<file path="config.mk">
export PLATFORM = asap7
export DESIGN_NAME = sipo_deser
export DESIGN_NICKNAME = d
export VERILOG_FILES = /design/src/rtl/sipo_deser.sv
export SDC_FILE = /design/constraint.sdc
export NUM_CORES = 1
export LEC_CHECK = 0
export BUFFER_PORTS_ARGS = -buffer_cell BUFx2_ASAP7_75t_R
export CORE_UTILIZATION = 40
export CORNER = BC
export CTS_BUF_LIST = BUFx8_ASAP7_75t_R
export DETAILED_ROUTE_END_ITERATION = 10
export GPL_TIMING_DRIVEN = 0
export PLACE_DENSITY = 0.66
export SETUP_SLACK_MARGIN = 5.0
export SYNTH_ARGS = -nofsm -noshare
export SYNTH_HDL_FRONTEND = slang
export SYNTH_SLANG_ARGS = --single-unit
</file>
<file path="constraint.sdc">
# times in ps, capacitances in fF
create_clock -name clk -period 170 [get_ports clk]
set_input_delay 34 -clock clk [delete_from_list [all_inputs] [get_ports clk]]
set_output_delay 34 -clock clk [all_outputs]
set_load 2 [all_outputs]
</file>
<file path="src/rtl/sipo_deser.sv">
// sipo_deser: serial-in parallel-out deserializer with start-of-frame framing,
// a registered valid/ready output stage, sticky overflow and optional parity.
// Optional feature macro: SIPO_PARITY_EN (adds an even-parity bit per frame,
// a PAR state and the perr pulse; without it perr is tied low).
module sipo_deser #(
    parameter int unsigned WIDTH     = 4,
    parameter bit          MSB_FIRST = 1'b1
) (
    input  logic             clk,
    input  logic             rst_n,
    input  logic             sin,
    input  logic             sin_vld,
    input  logic             sof,
    output logic [WIDTH-1:0] pout,
    output logic             pout_vld,
    input  logic             pout_rdy,
    output logic             busy,
    output logic             ovf,
    input  logic             ovf_clr,
    output logic             perr
);

    localparam int unsigned CW = $clog2(WIDTH + 1);

    typedef enum logic [1:0] {
        S_IDLE  = 2'd0,
`ifdef SIPO_PARITY_EN
        S_PAR   = 2'd2,
`endif
        S_SHIFT = 2'd1
    } state_t;

    state_t           r_state;
    state_t           w_state_nxt;
    logic [CW-1:0]    r_cnt;
    logic [CW-1:0]    w_cnt_nxt;
    logic [WIDTH-1:0] r_shift;
    logic [WIDTH-1:0] w_shift_nxt;
    logic [WIDTH-1:0] w_shift_in;
    logic             w_complete;
    logic [WIDTH-1:0] w_word;
    logic [WIDTH-1:0] r_pout;
    logic             r_pout_vld;
    logic             r_ovf;
`ifdef SIPO_PARITY_EN
    logic             w_perr_set;
    logic             r_perr;
`endif

    // Shifter contents after capturing sin; the bit order sets where bit 0 lands.
    assign w_shift_in = MSB_FIRST ? {r_shift[WIDTH-2:0], sin}
                                  : {sin, r_shift[WIDTH-1:1]};

    // FSM state, bit counter and shifter registers.
    always_ff @(posedge clk or negedge rst_n) begin
        if (!rst_n) begin
            r_state <= S_IDLE;
            r_cnt   <= '0;
            r_shift <= '0;
        end else begin
            r_state <= w_state_nxt;
            r_cnt   <= w_cnt_nxt;
            r_shift <= w_shift_nxt;
        end
    end

    // Next-state logic; sof restarts the frame ahead of any completion.
    always_comb begin
        w_state_nxt = r_state;
        w_cnt_nxt   = r_cnt;
        w_shift_nxt = r_shift;
        w_complete  = 1'b0;
        w_word      = r_shift;
`ifdef SIPO_PARITY_EN
        w_perr_set  = 1'b0;
`endif
        if (sin_vld) begin
            if (sof) begin
                w_shift_nxt = w_shift_in;
                w_cnt_nxt   = CW'(1);
                w_state_nxt = S_SHIFT;
            end else begin
                case (r_state)
                    S_SHIFT: begin
                        w_shift_nxt = w_shift_in;
                        if (r_cnt == CW'(WIDTH - 1)) begin
                            w_cnt_nxt = '0;
`ifdef SIPO_PARITY_EN
                            w_state_nxt = S_PAR;
`else
                            w_state_nxt = S_IDLE;
                            w_complete  = 1'b1;
                            w_word      = w_shift_in;
`endif
                        end else begin
                            w_cnt_nxt = r_cnt + 1'b1;
                        end
                    end
`ifdef SIPO_PARITY_EN
                    S_PAR: begin
                        w_state_nxt = S_IDLE;
                        if (^{r_shift, sin}) begin
                            w_perr_set = 1'b1;
                        end else begin
                            w_complete = 1'b1;
                        end
                    end
`endif
                    default: ;
                endcase
            end
        end
    end

    // Output holding register, handshake and sticky overflow.
    always_ff @(posedge clk or negedge rst_n) begin
        if (!rst_n) begin
            r_pout     <= '0;
            r_pout_vld <= 1'b0;
            r_ovf      <= 1'b0;
        end else begin
            if (w_complete && (!r_pout_vld || pout_rdy)) begin
                r_pout     <= w_word;
                r_pout_vld <= 1'b1;
            end else if (r_pout_vld && pout_rdy) begin
                r_pout_vld <= 1'b0;
            end
            if (w_complete && r_pout_vld && !pout_rdy) begin
                r_ovf <= 1'b1;
            end else if (ovf_clr) begin
                r_ovf <= 1'b0;
            end
        end
    end

`ifdef SIPO_PARITY_EN
    // One-cycle parity error pulse following the parity bit edge.
    always_ff @(posedge clk or negedge rst_n) begin
        if (!rst_n) begin
            r_perr <= 1'b0;
        end else begin
            r_perr <= w_perr_set;
        end
    end
    assign perr = r_perr;
`else
    assign perr = 1'b0;
`endif

    assign pout     = r_pout;
    assign pout_vld = r_pout_vld;
    assign ovf      = r_ovf;
    assign busy     = (r_state != S_IDLE);

endmodule

</file>
* After elaboration in Yosys (flattened, before gate mapping)
Cells that the tools add are included. Widths: inputs -> output; s select.
Storage, ports and cells: bits of input ports 7, logic and storage cells 43, register bits after elaboration 15
Cells by class: add/sub/neg operators 1, equal/unequal tests 2, multiplexer cells 20, reductions and logical operators 14
Operator list (count):
- $mux 4 | 6
- $reduce_bool 2->1 | 5
- $mux 3 | 3
- $mux 1 | 8
- $mux 2 | 3
- $logic_and 1x1->1 | 4
- $add 3x1->3 const B | 1
- $eq 3x2->1 const B | 1
- $reduce_and 3->1 | 1
- $eq 2x1->1 const B | 1
- $logic_not 1->1 | 2
- $reduce_and 2->1 | 1
- $logic_or 1x1->1 | 1

* Longest topological paths before layout
Gate-level depths: netlist (run 1).
word-level depth 8, gate-level depth with buffers 4, mapped depth without buffers 4

* Worst setup path after synthesis (run 1)
OpenSTA, ideal clock, no wires.
path type reg-to-reg, start reg r_cnt[0], end reg r_pout[0] (netlist: pout[0]), library setup time 14.6 ps, slack 23.9 ps, arrival time 131.5 ps, required time 155.4 ps, cell stages (with the launch flop) 5, path buffers 0, cell sequence DFFASRHQNx1 NOR2x2 AND5x2 AND3x1 AO21x2
Between the ends: cells in the longest elaborated chain, start to end 6, elaborated cells between the ends (all ways) 10, those cells by class eq/ne: 1; mux: 8; reduce/logical: 1
RTL lines:
- start, declared | line 35 | logic [CW-1:0] r_cnt;
- start signal, assigned | line 62 | r_cnt <= w_cnt_nxt;
- $eq 3x2->1 * | line 86 | if (r_cnt == CW'(WIDTH - 1)) begin
- $mux 1 | line 86
- $mux 1 | line 83 | case (r_state)
- $mux 1 | line 78 | if (sof) begin
- $mux 1 | line 77 | if (sin_vld) begin
- $logic_and 1x1->1 | line 122 | if (w_complete && (!r_pout_vld || pout_rdy)) begin
- end signal, assigned | line 123 | r_pout <= w_word;
- end, declared | line 42 | logic [WIDTH-1:0] r_pout;
Mark *: on every way between the ends. The rest lies on a longest branch, timed or not. A chain may end at the register's enable or synchronous reset.

* Worst setup path in the final report (run 1)
Same ends and word-level chain as after synthesis.

==> flow_summary.toml, run 1 <==
[synthesis]
yosysWarnings = 1
ys_seq_area_share_pct = 54.1
syn_area_per_cell_um2 = 0.152
synthDistinctLibCells = 21
ys_seq_elements = 13
syn_inst = 60
synth_area_um2 = 9.11

[floorplan]
fp.dieArea_um2 = 45.9
die_x_um = 6.77
rows = 17
core_area_um2 = 21.6
die_h_um = 6.77
initial_core_util_pct = 42.3
io_pins = 15

[sta]
setup-tns-final_ps = 0
worst_pin_slew_ps = 41.7
setup_viol = 0
rsz0062_at_grt = "false"
finalCritPeriodShare_pct = 90.3
timing.fmax_mhz = 6510
skew_ps = 0.870
max-slew-margin-rel_pct = 87.0
hold_viol = 0
min_period_ps = 154
slew_violations = 0

[cts]
cts_root_buf = "BUFx8"
cts_hold_buffers = 0
clk_pin_slew_worst_paths_ps = 9
cts.sinks = 13
cts_buffers = 3
clk_latency_ps = 32
htreeDepth = 1
cts_buffer_depth = 2
cts_tree = "built"
cts_setup_buffers = 0
ctsResizeCount = 0

[power]
p_switching_mw = 0.149
irDropWorstVdd_v = 0.0129
power.share.clock_pct = 26.4
switching_share_pct = 32.6
pwr-share-seq_pct = 42.6
powerDensity_nw_per_um2 = 37600
leakagePower_nw = 5.41
combPwrFrac_pct = 31.0
internal-power_mw = 0.308

[setup_path]
rr_endpoint = "pout[0]"
endpoint = "pout[0]"
crit_chain = "NOR2x2 -> AND5x2 -> AND3x1 -> AO21x2"
path_depth = 4
crit_family = "simple AND/OR/NAND/NOR gates"
slowest_delay_ps = 53
arrival_ps = 173
crit_path_end_kind = "register"
reg2regPathDepth = 4
required_ps = 189
ff2ff_setup_slack_ps = 16
worstReg2RegStart = "r_cnt[0]"
crit_path_start = "r_cnt[0]"
slowest_stage = "DFFASRHQNx1"
start_kind = "register"
path_buf_inv = 0
worstSetupPathType = "reg -> reg"
cp_max_fo = 6

[detailed_routing]
drt-wirelength-per-cell_um = 1.11
vias_per_cell = 4.71
route.detailed.drc = 0
num_vias = 579
wl_um = 136
drtPass1Iterations = 2
drt-initial-drc-count = 21
ant_nets = 0

[cells_and_area]
multi_input_area_um2 = 3.41
drive_gt1_share_pct = 31.5
fin_cells = 123
seqCellArea_um2 = 4.93
stdcell_area_um2 = 12.1
fill_cells = 122
diodes = 0
fin_util_pct = 56.3
fin_nets = 97
area_growth_pct = 33.3

[status]
status = "completed"

[hold_path]
hold_path_class = "in -> async"

[global_route]
grt_util_all_layers_pct = 4.49
grt_max_degree = 14
grt_pass1_wl_um = 236
grt_overflow = 0
grt_pass1_vias = 586

[job]
cap_violations = 0

[place]
dp_cells = 119
placed_area_um2 = 11.6
gp_congestion = 0.479
dp_hpwl_um = 113
io_buffer_count = 13
-- registers in the layout, summed over array words and instances (netlist names) --
register / cells
r_state: 1
r_cnt: 3
pout: 4
pout_vld: 1
r_shift: 3
ovf: 1
-- placed cells by master (no fill, tap or decap) --
master	instances
BUFx2	14
INVx1	13
DFFASRHQNx1	13
TIEHIx1	13
AOI21x1	7
AND3x1	5
AO21x1	4
BUFx8	3
OA21x2	2
NOR2x1	2
AND2x2	2
NOR2x2	1
OR4x2	1
AO22x1	1
OR2x2	1
BUFx3	1
AND5x2	1
NAND2x2	1
NAND2x1	1
OAI22x1	1
AO21x2	1
TIELOx1	1
-- worst reg2reg max path: stages, from the launching register on --
cell and delay [ps]:
DFFASRHQNx1 53, NOR2x2 16, AND5x2 39, AND3x1 20, AO21x2 12
-- cell type report --
| cell class | instances | area share, % |
|---|---|---|
| Timing Repair Buffer | 13 | 7.80 |
| Tie cell | 14 | 5.04 |
| Sequential cell | 13 | 40.6 |
| Inverter | 12 | 4.32 |
| Multi-Input combinational cell | 31 | 28.1 |
| Clock inverter | 1 | 0.360 |
| Clock buffer | 3 | 4.32 |
| Buffer | 2 | 1.32 |
| Tap cell | 34 | 8.16 |
-- per-layer routing --
| layer | track usage, % | wire, um | up-vias |
|---|---|---|---|
| M5 | 3.55 | 9 | 0 |
| M2 | 7.29 | 47 | 313 |
| M4 | 2.21 | 11 | 11 |
| M7 | 0 | 0 | - |
| M6 | 0 | 0 | 0 |
| M1 | - | - | 235 |
| M3 | 9.16 | 67 | 20 |
-- synthesized netlist by cell type, drive strengths merged --
| cell | n | area, um^2 |
|---|---|---|
| AO22 | 1 | 0.131 |
| AND2 | 2 | 0.175 |
| OAI22 | 1 | 0.146 |
| DFFASRHQN | 13 | 4.93 |
| AND5 | 1 | 0.292 |
| OR4 | 1 | 0.117 |
| TIELO | 1 | 0.0437 |
| OA21 | 2 | 0.204 |
| NAND2 | 2 | 0.233 |
| AND3 | 5 | 0.437 |
| OR2 | 1 | 0.0875 |
| INV | 12 | 0.525 |
| TIEHI | 1 | 0.0437 |
| BUF | 2 | 0.160 |
| NOR2 | 3 | 0.321 |
| AOI21 | 7 | 0.816 |
| AO21 | 5 | 0.452 |
-- per-stage QoR --
| step | power, mW | setup slack, ps | hold slack [ps] |
|---|---|---|---|
| floorplan | 0.299 | 23.9 | 17.1 |
| global placement | 0.338 | 19.5 | 37.9 |
| detailed placement | 0.341 | 17.5 | 38.6 |
| CTS | 0.461 | 16.0 | 5.24 |
| global route | 0.473 | 13.0 | 6.21 |
| finish | 0.457 | 16.5 | 4.51 |
-- worst min path at each step --
stage               startpoint      end  slack (ps)  depth (start not counted)
floorplan                rst_n      ovf          17                          0
global route           ovf_clr      ovf           6                          2
CTS                      rst_n  pout[0]           5                          1
finish                   rst_n  pout[0]           5                          1
detailed placement       rst_n  pout[0]          39                          1
global placement           ovf      ovf          38                          1
-- power groups by stage --
| stage | logic [mW] | registers, mW | clock network, mW |
|---|---|---|---|
| 2_1_floorplan | 0.106 | 0.193 | 0 |
| 3_3_place_gp | 0.141 | 0.196 | 0 |
| 3_5_place_dp | 0.143 | 0.198 | 0 |
| 4_1_cts | 0.144 | 0.196 | 0.122 |
| 5_1_grt | 0.149 | 0.198 | 0.126 |
| 6_report | 0.142 | 0.194 | 0.121 |
-- logic make-up (layout without fill, tap and decap cells) --
| family | after synthesis | count (layout) | synth area share, % |
|---|---|---|---|
| AOI/OAI and AO/OA | 16 | 16 | 19.2 |
| DFF | 13 | 13 | 54.1 |
| other | 2 | 14 | 0.960 |
| and+or+nand+nor | 15 | 15 | 18.2 |
| buffers and inverters | 14 | 31 | 7.52 |
No activity file was read; power rests on OpenSTA's default activity.
==> run 2, diff against run 1 <==
Settings changed: ABC_AREA set to 1, PLACE_DENSITY 0.66 to 0.65.
==> run 2 against run 1 <==
Global-route usage down 0.24 points; via count rose by 8.6%; clock power is essentially flat; critical path depth fell by 2; die area grew 9.1%; final cell count is 9.8% higher; cell area grew 10%; sequential cell count unchanged; wire length increased by 8.1%; clock skew rose by 0.16 ps; combinational power is 12% higher; critical endpoint is now busy.
==> flow_summary.toml, run 2 <==
[synthesis]
yosys.area_share.simple_pct = 28.5
synth_comb_area_leader = "simple AND/OR/NAND/NOR gates"
synth_xor_area_share_pct = 0
synthTopCellsByArea = "DFFASRHQNx1, OAI21x1, NAND2x1"
ys_seq_elements = 13
yosysWarnings = 1
yosysTopAreaCell = "DFFASRHQNx1"
synth_compound_area_share_pct = 14.0
synth_area_um2 = 10.3
synth_top_area_share_pct = 47.9
synth_ff_type = "DFFASRHQNx1"
synth_commonest_cells = "DFFASRHQNx1, INVx1, NAND2x1"
yosys.area_share.adder_pct = 0
syn_area_per_cell_um2 = 0.147
ys_seq_area_share_pct = 47.9
syn_inst = 70
synthArstFlopShare_pct = 100
synthDistinctLibCells = 20
synthMostInstantiatedCell = "DFFASRHQNx1"

[floorplan]
die_x_um = 7.07
io_pins = 15
die_h_um = 7.07
rows = 18
core_area_um2 = 24.4
initial_core_util_pct = 42.2
fp.dieArea_um2 = 50.0

[global_route]
grt_pass1_vias = 657
grt_util_all_layers_pct = 4.26
grt_max_degree = 14
grt_overflow = 0
grt_pass1_wl_um = 261

[setup_path]
reg2regPathDepth = 5
path_buf_inv = 2
slowest_stage = "DFFASRHQNx1"
arrival_ps = 122
crit_chain = "INVx1 -> BUFx2"
worstSetupPathType = "reg -> out"
required_ps = 136
worstReg2RegStart = "r_cnt[0]"
start_kind = "register"
crit_family = "flip-flops"
path_depth = 2
crit_path_end_kind = "output pin"
slowest_delay_ps = 53
ff2ff_setup_slack_ps = 32
crit_path_start = "r_state[0]"
rr_endpoint = "pout[1]"
cp_max_fo = 4

[cts]
htreeDepth = 1
ctsResizeCount = 0
cts_root_buf = "BUFx8"
cts_buffers = 3
cts_buffer_depth = 2
clk_pin_slew_worst_paths_ps = 9
cts_tree = "built"
cts_setup_buffers = 0
cts_hold_buffers = 0
cts.sinks = 13
clk_latency_ps = 33

[detailed_routing]
drt-initial-drc-count = 14
wl_um = 147
num_vias = 629
route.detailed.drc = 0
drtPass1Iterations = 2
drt-wirelength-per-cell_um = 1.09
ant_nets = 0
vias_per_cell = 4.66

[place]
gp_congestion = 0.483
dp_hpwl_um = 121
io_buffer_count = 13
placed_area_um2 = 12.8

[cells_and_area]
fin_util_pct = 54.8
final_cell_mix = "BUFx2, DFFASRHQNx1, TIEHIx1, INVx1, NAND2x1"
stdcell_area_um2 = 13.4
drive_gt1_share_pct = 31.3
largest_register_ffs = 4
final_common_cell = "BUFx2"
fin_nets = 107
area_growth_pct = 30.0
diodes = 0

[power]
power.share.clock_pct = 27.0
powerDensity_nw_per_um2 = 33300
pwr-share-seq_pct = 37.3
irDropWorstVdd_v = 0.0117
p_switching_mw = 0.158
switching_share_pct = 35.4
leakagePower_nw = 5.84
combPwrFrac_pct = 35.7
total_power_mw = 0.446
internal-power_mw = 0.288

[sta]
hold_viol = 0
slew_violations = 0
worst_pin_slew_ps = 48.7
hold_ws_ps = 4.89
setup-tns-final_ps = 0
skew_ps = 1.03
finalCritPeriodShare_pct = 92.0
timing.fmax_mhz = 6400
max-slew-margin-rel_pct = 84.8
rsz0062_at_grt = "false"
setup_viol = 0
min_period_ps = 156

[job]
cap_violations = 0

[hold_path]
hold_path_class = "in -> async"

[status]
status = "completed"
[run 2: power groups by stage]
stage          Combinational [mW]  Sequential [mW]  Clock (mW)
2_1_floorplan               0.123            0.167           0
3_3_place_gp                0.159            0.168           0
3_5_place_dp                0.161            0.169           0
4_1_cts                     0.161            0.167       0.122
5_1_grt                     0.169            0.168       0.127
6_report                    0.159            0.166       0.120
[run 2: worst max path at each step]
stage	to	slack, ps
final	busy	14
after global routing	busy	10
after detailed placement	pout[1]	32
after global placement	pout[2]	34
after CTS	busy	12
after floorplan	pout[0]	39
[run 2: cell families after synthesis]
group,Yosys count
DFF,13
AOI/OAI and AO/OA,13
buffers and inverters,17
and+or+nand+nor,25
other,2
[run 2: cell type report]
class / instances / area [um^2]
fill: 148 / 11.0
sequential: 13 / 4.93
multi-input combinational: 38 / 4.37
tap: 36 / 1.05
timing repair buffer: 13 / 0.948
inverter: 16 / 0.831
tie: 14 / 0.612
clock buffer: 3 / 0.525
buffer: 1 / 0.0729
clock inverter: 1 / 0.0437
[run 2: routing by layer]
metal	up-vias	share of wire, %	wire, um	global-route usage (%)
M7	-	0	0	0
M6	0	0	0	0
M5	0	2.7	4	2.13
M4	9	8.8	13	2.50
M3	28	51	75	8.35
M2	338	36	53	8.05
M1	254	-	-	-
[run 2: stage by stage]
| step | cells | setup slack, ps |
|---|---|---|
| 2_1_floorplan | 82 | 38.6 |
| 3_3_place_gp | 131 | 33.6 |
| 3_5_place_dp | 131 | 32.3 |
| 4_1_cts | 135 | 12.5 |
| 5_1_grt | 135 | 10.2 |
| 6_report | 135 | 13.7 |
==> run 3, diff against run 2 <==
Settings changed: PLACE_DENSITY 0.65 to 0.6.
==> run 3 against run 2 <==
Via count shrank 2.9%; wire length shrank 3.4%; worst hold slack lost 0.39 ps; count of clock-buffer cells in the layout is the same; fmax grew 0.73%; combinational power is essentially flat; critical endpoint unchanged; non-clock buffer count is the same; global-route usage shrank 0.16 points; largest cell class unchanged; sequential cell count is the same; power is essentially flat.
==> flow_summary.toml, run 3 (same netlist as run 2, synthesis figures left out) <==
[cts]
cts.sinks = 13
cts_setup_buffers = 0
cts_buffer_depth = 2
cts_tree = "built"
clk_latency_ps = 32
cts_root_buf = "BUFx8"
clk_pin_slew_worst_paths_ps = 9
cts_hold_buffers = 0
htreeDepth = 1
ctsResizeCount = 0
cts_buffers = 3

[detailed_routing]
drt-wirelength-per-cell_um = 1.05
route.detailed.drc = 0
num_vias = 611
vias_per_cell = 4.53
drt-initial-drc-count = 22
wl_um = 142
ant_nets = 0
drtPass1Iterations = 3

[setup_path]
arrival_ps = 121
reg2regPathDepth = 5
crit_path_end_kind = "output pin"
start_kind = "register"
worstReg2RegStart = "r_cnt[0]"
required_ps = 136
worstSetupPathType = "reg -> out"
cp_max_fo = 4
crit_path_start = "r_state[0]"

[sta]
setup-tns-final_ps = 0
timing.fmax_mhz = 6440
finalCritPeriodShare_pct = 91.3
worst_slack_ps = 14.8
slew_violations = 0
rsz0062_at_grt = "false"
hold_ws_ps = 4.51
max-slew-margin-rel_pct = 84.8
min_period_ps = 155
setup_viol = 0
skew_ps = 0.766
hold_viol = 0
worst_pin_slew_ps = 48.5

[global_route]
grt_overflow = 0
grt_pass1_vias = 612
grt_max_degree = 14
grt_util_all_layers_pct = 4.09
grt_pass1_wl_um = 255

[cells_and_area]
fin_util_pct = 54.8
largest_register_ffs = 4
final_common_cell = "BUFx2"
drive_gt1_share_pct = 31.3
area_growth_pct = 30.0
final_cell_mix = "BUFx2, DFFASRHQNx1, TIEHIx1, INVx1, NAND2x1"
fin_nets = 107
diodes = 0

[floorplan]
io_pins = 15
die_x_um = 7.07
core_area_um2 = 24.4
fp.dieArea_um2 = 50.0
die_h_um = 7.07
initial_core_util_pct = 42.2
rows = 18

[job]
cap_violations = 0

[place]
gp_congestion = 0.485
io_buffer_count = 13
dp_hpwl_um = 118
pre_cts_ws_ps = 32.5

[status]
status = "completed"

[power]
irDropWorstVdd_v = 0.0115
leakagePower_nw = 5.84
total_power_mw = 0.446
powerDensity_nw_per_um2 = 33300

[hold_path]
hold_path_class = "in -> async"
run 3: cell counts in the layout (fill, tap and decap cells not counted):
Identical to the previous run, type by type.
run 3: worst max-delay path, cell delays in order (launching register included):
cell and delay [ps]:
DFFASRHQNx1 53, INVx1 17, BUFx2 19
run 3: path summary, 6_finish.rpt:
kind	slack (ps)	endpoint
min in group clk	7	ovf
max reg2reg	32	pout[1]
min	5	pout[2]
max	15	busy
max in group asynchronous	156	r_cnt[0]
min reg2reg	40	ovf
run 3: area by class of cell:
class	count	area [um^2]
buffer	1	0.0729
timing repair buffer	13	0.948
clock inverter	1	0.0437
tap	36	1.05
sequential	13	4.93
fill	139	11.0
inverter	16	0.831
multi-input combinational	38	4.37
clock buffer	3	0.525
tie	14	0.612
run 3: layer usage:
layer  wire length (um)  GRT usage (%)  vias to the layer above
M1                    -              -                      254
M2                   55           8.03                      324
M3                   68           7.91                       23
M4                   10           2.09                       10
M5                    7           2.22                        0
M6                    0              0                        0
M7                    0              0                        -
run 3: through the flow:
stage	area, um^2	std cells
after CTS	13.4	135
final	13.4	135
after floorplan	10.8	82
after global placement	12.8	131
after detailed placement	12.8	131
after global routing	13.4	135
run 3: power by group:
group	switching (mW)	leakage, nW	internal [mW]
clock network	0.0404	0.473	0.0811
registers	0.0236	1.44	0.143
logic	0.0940	3.92	0.0640
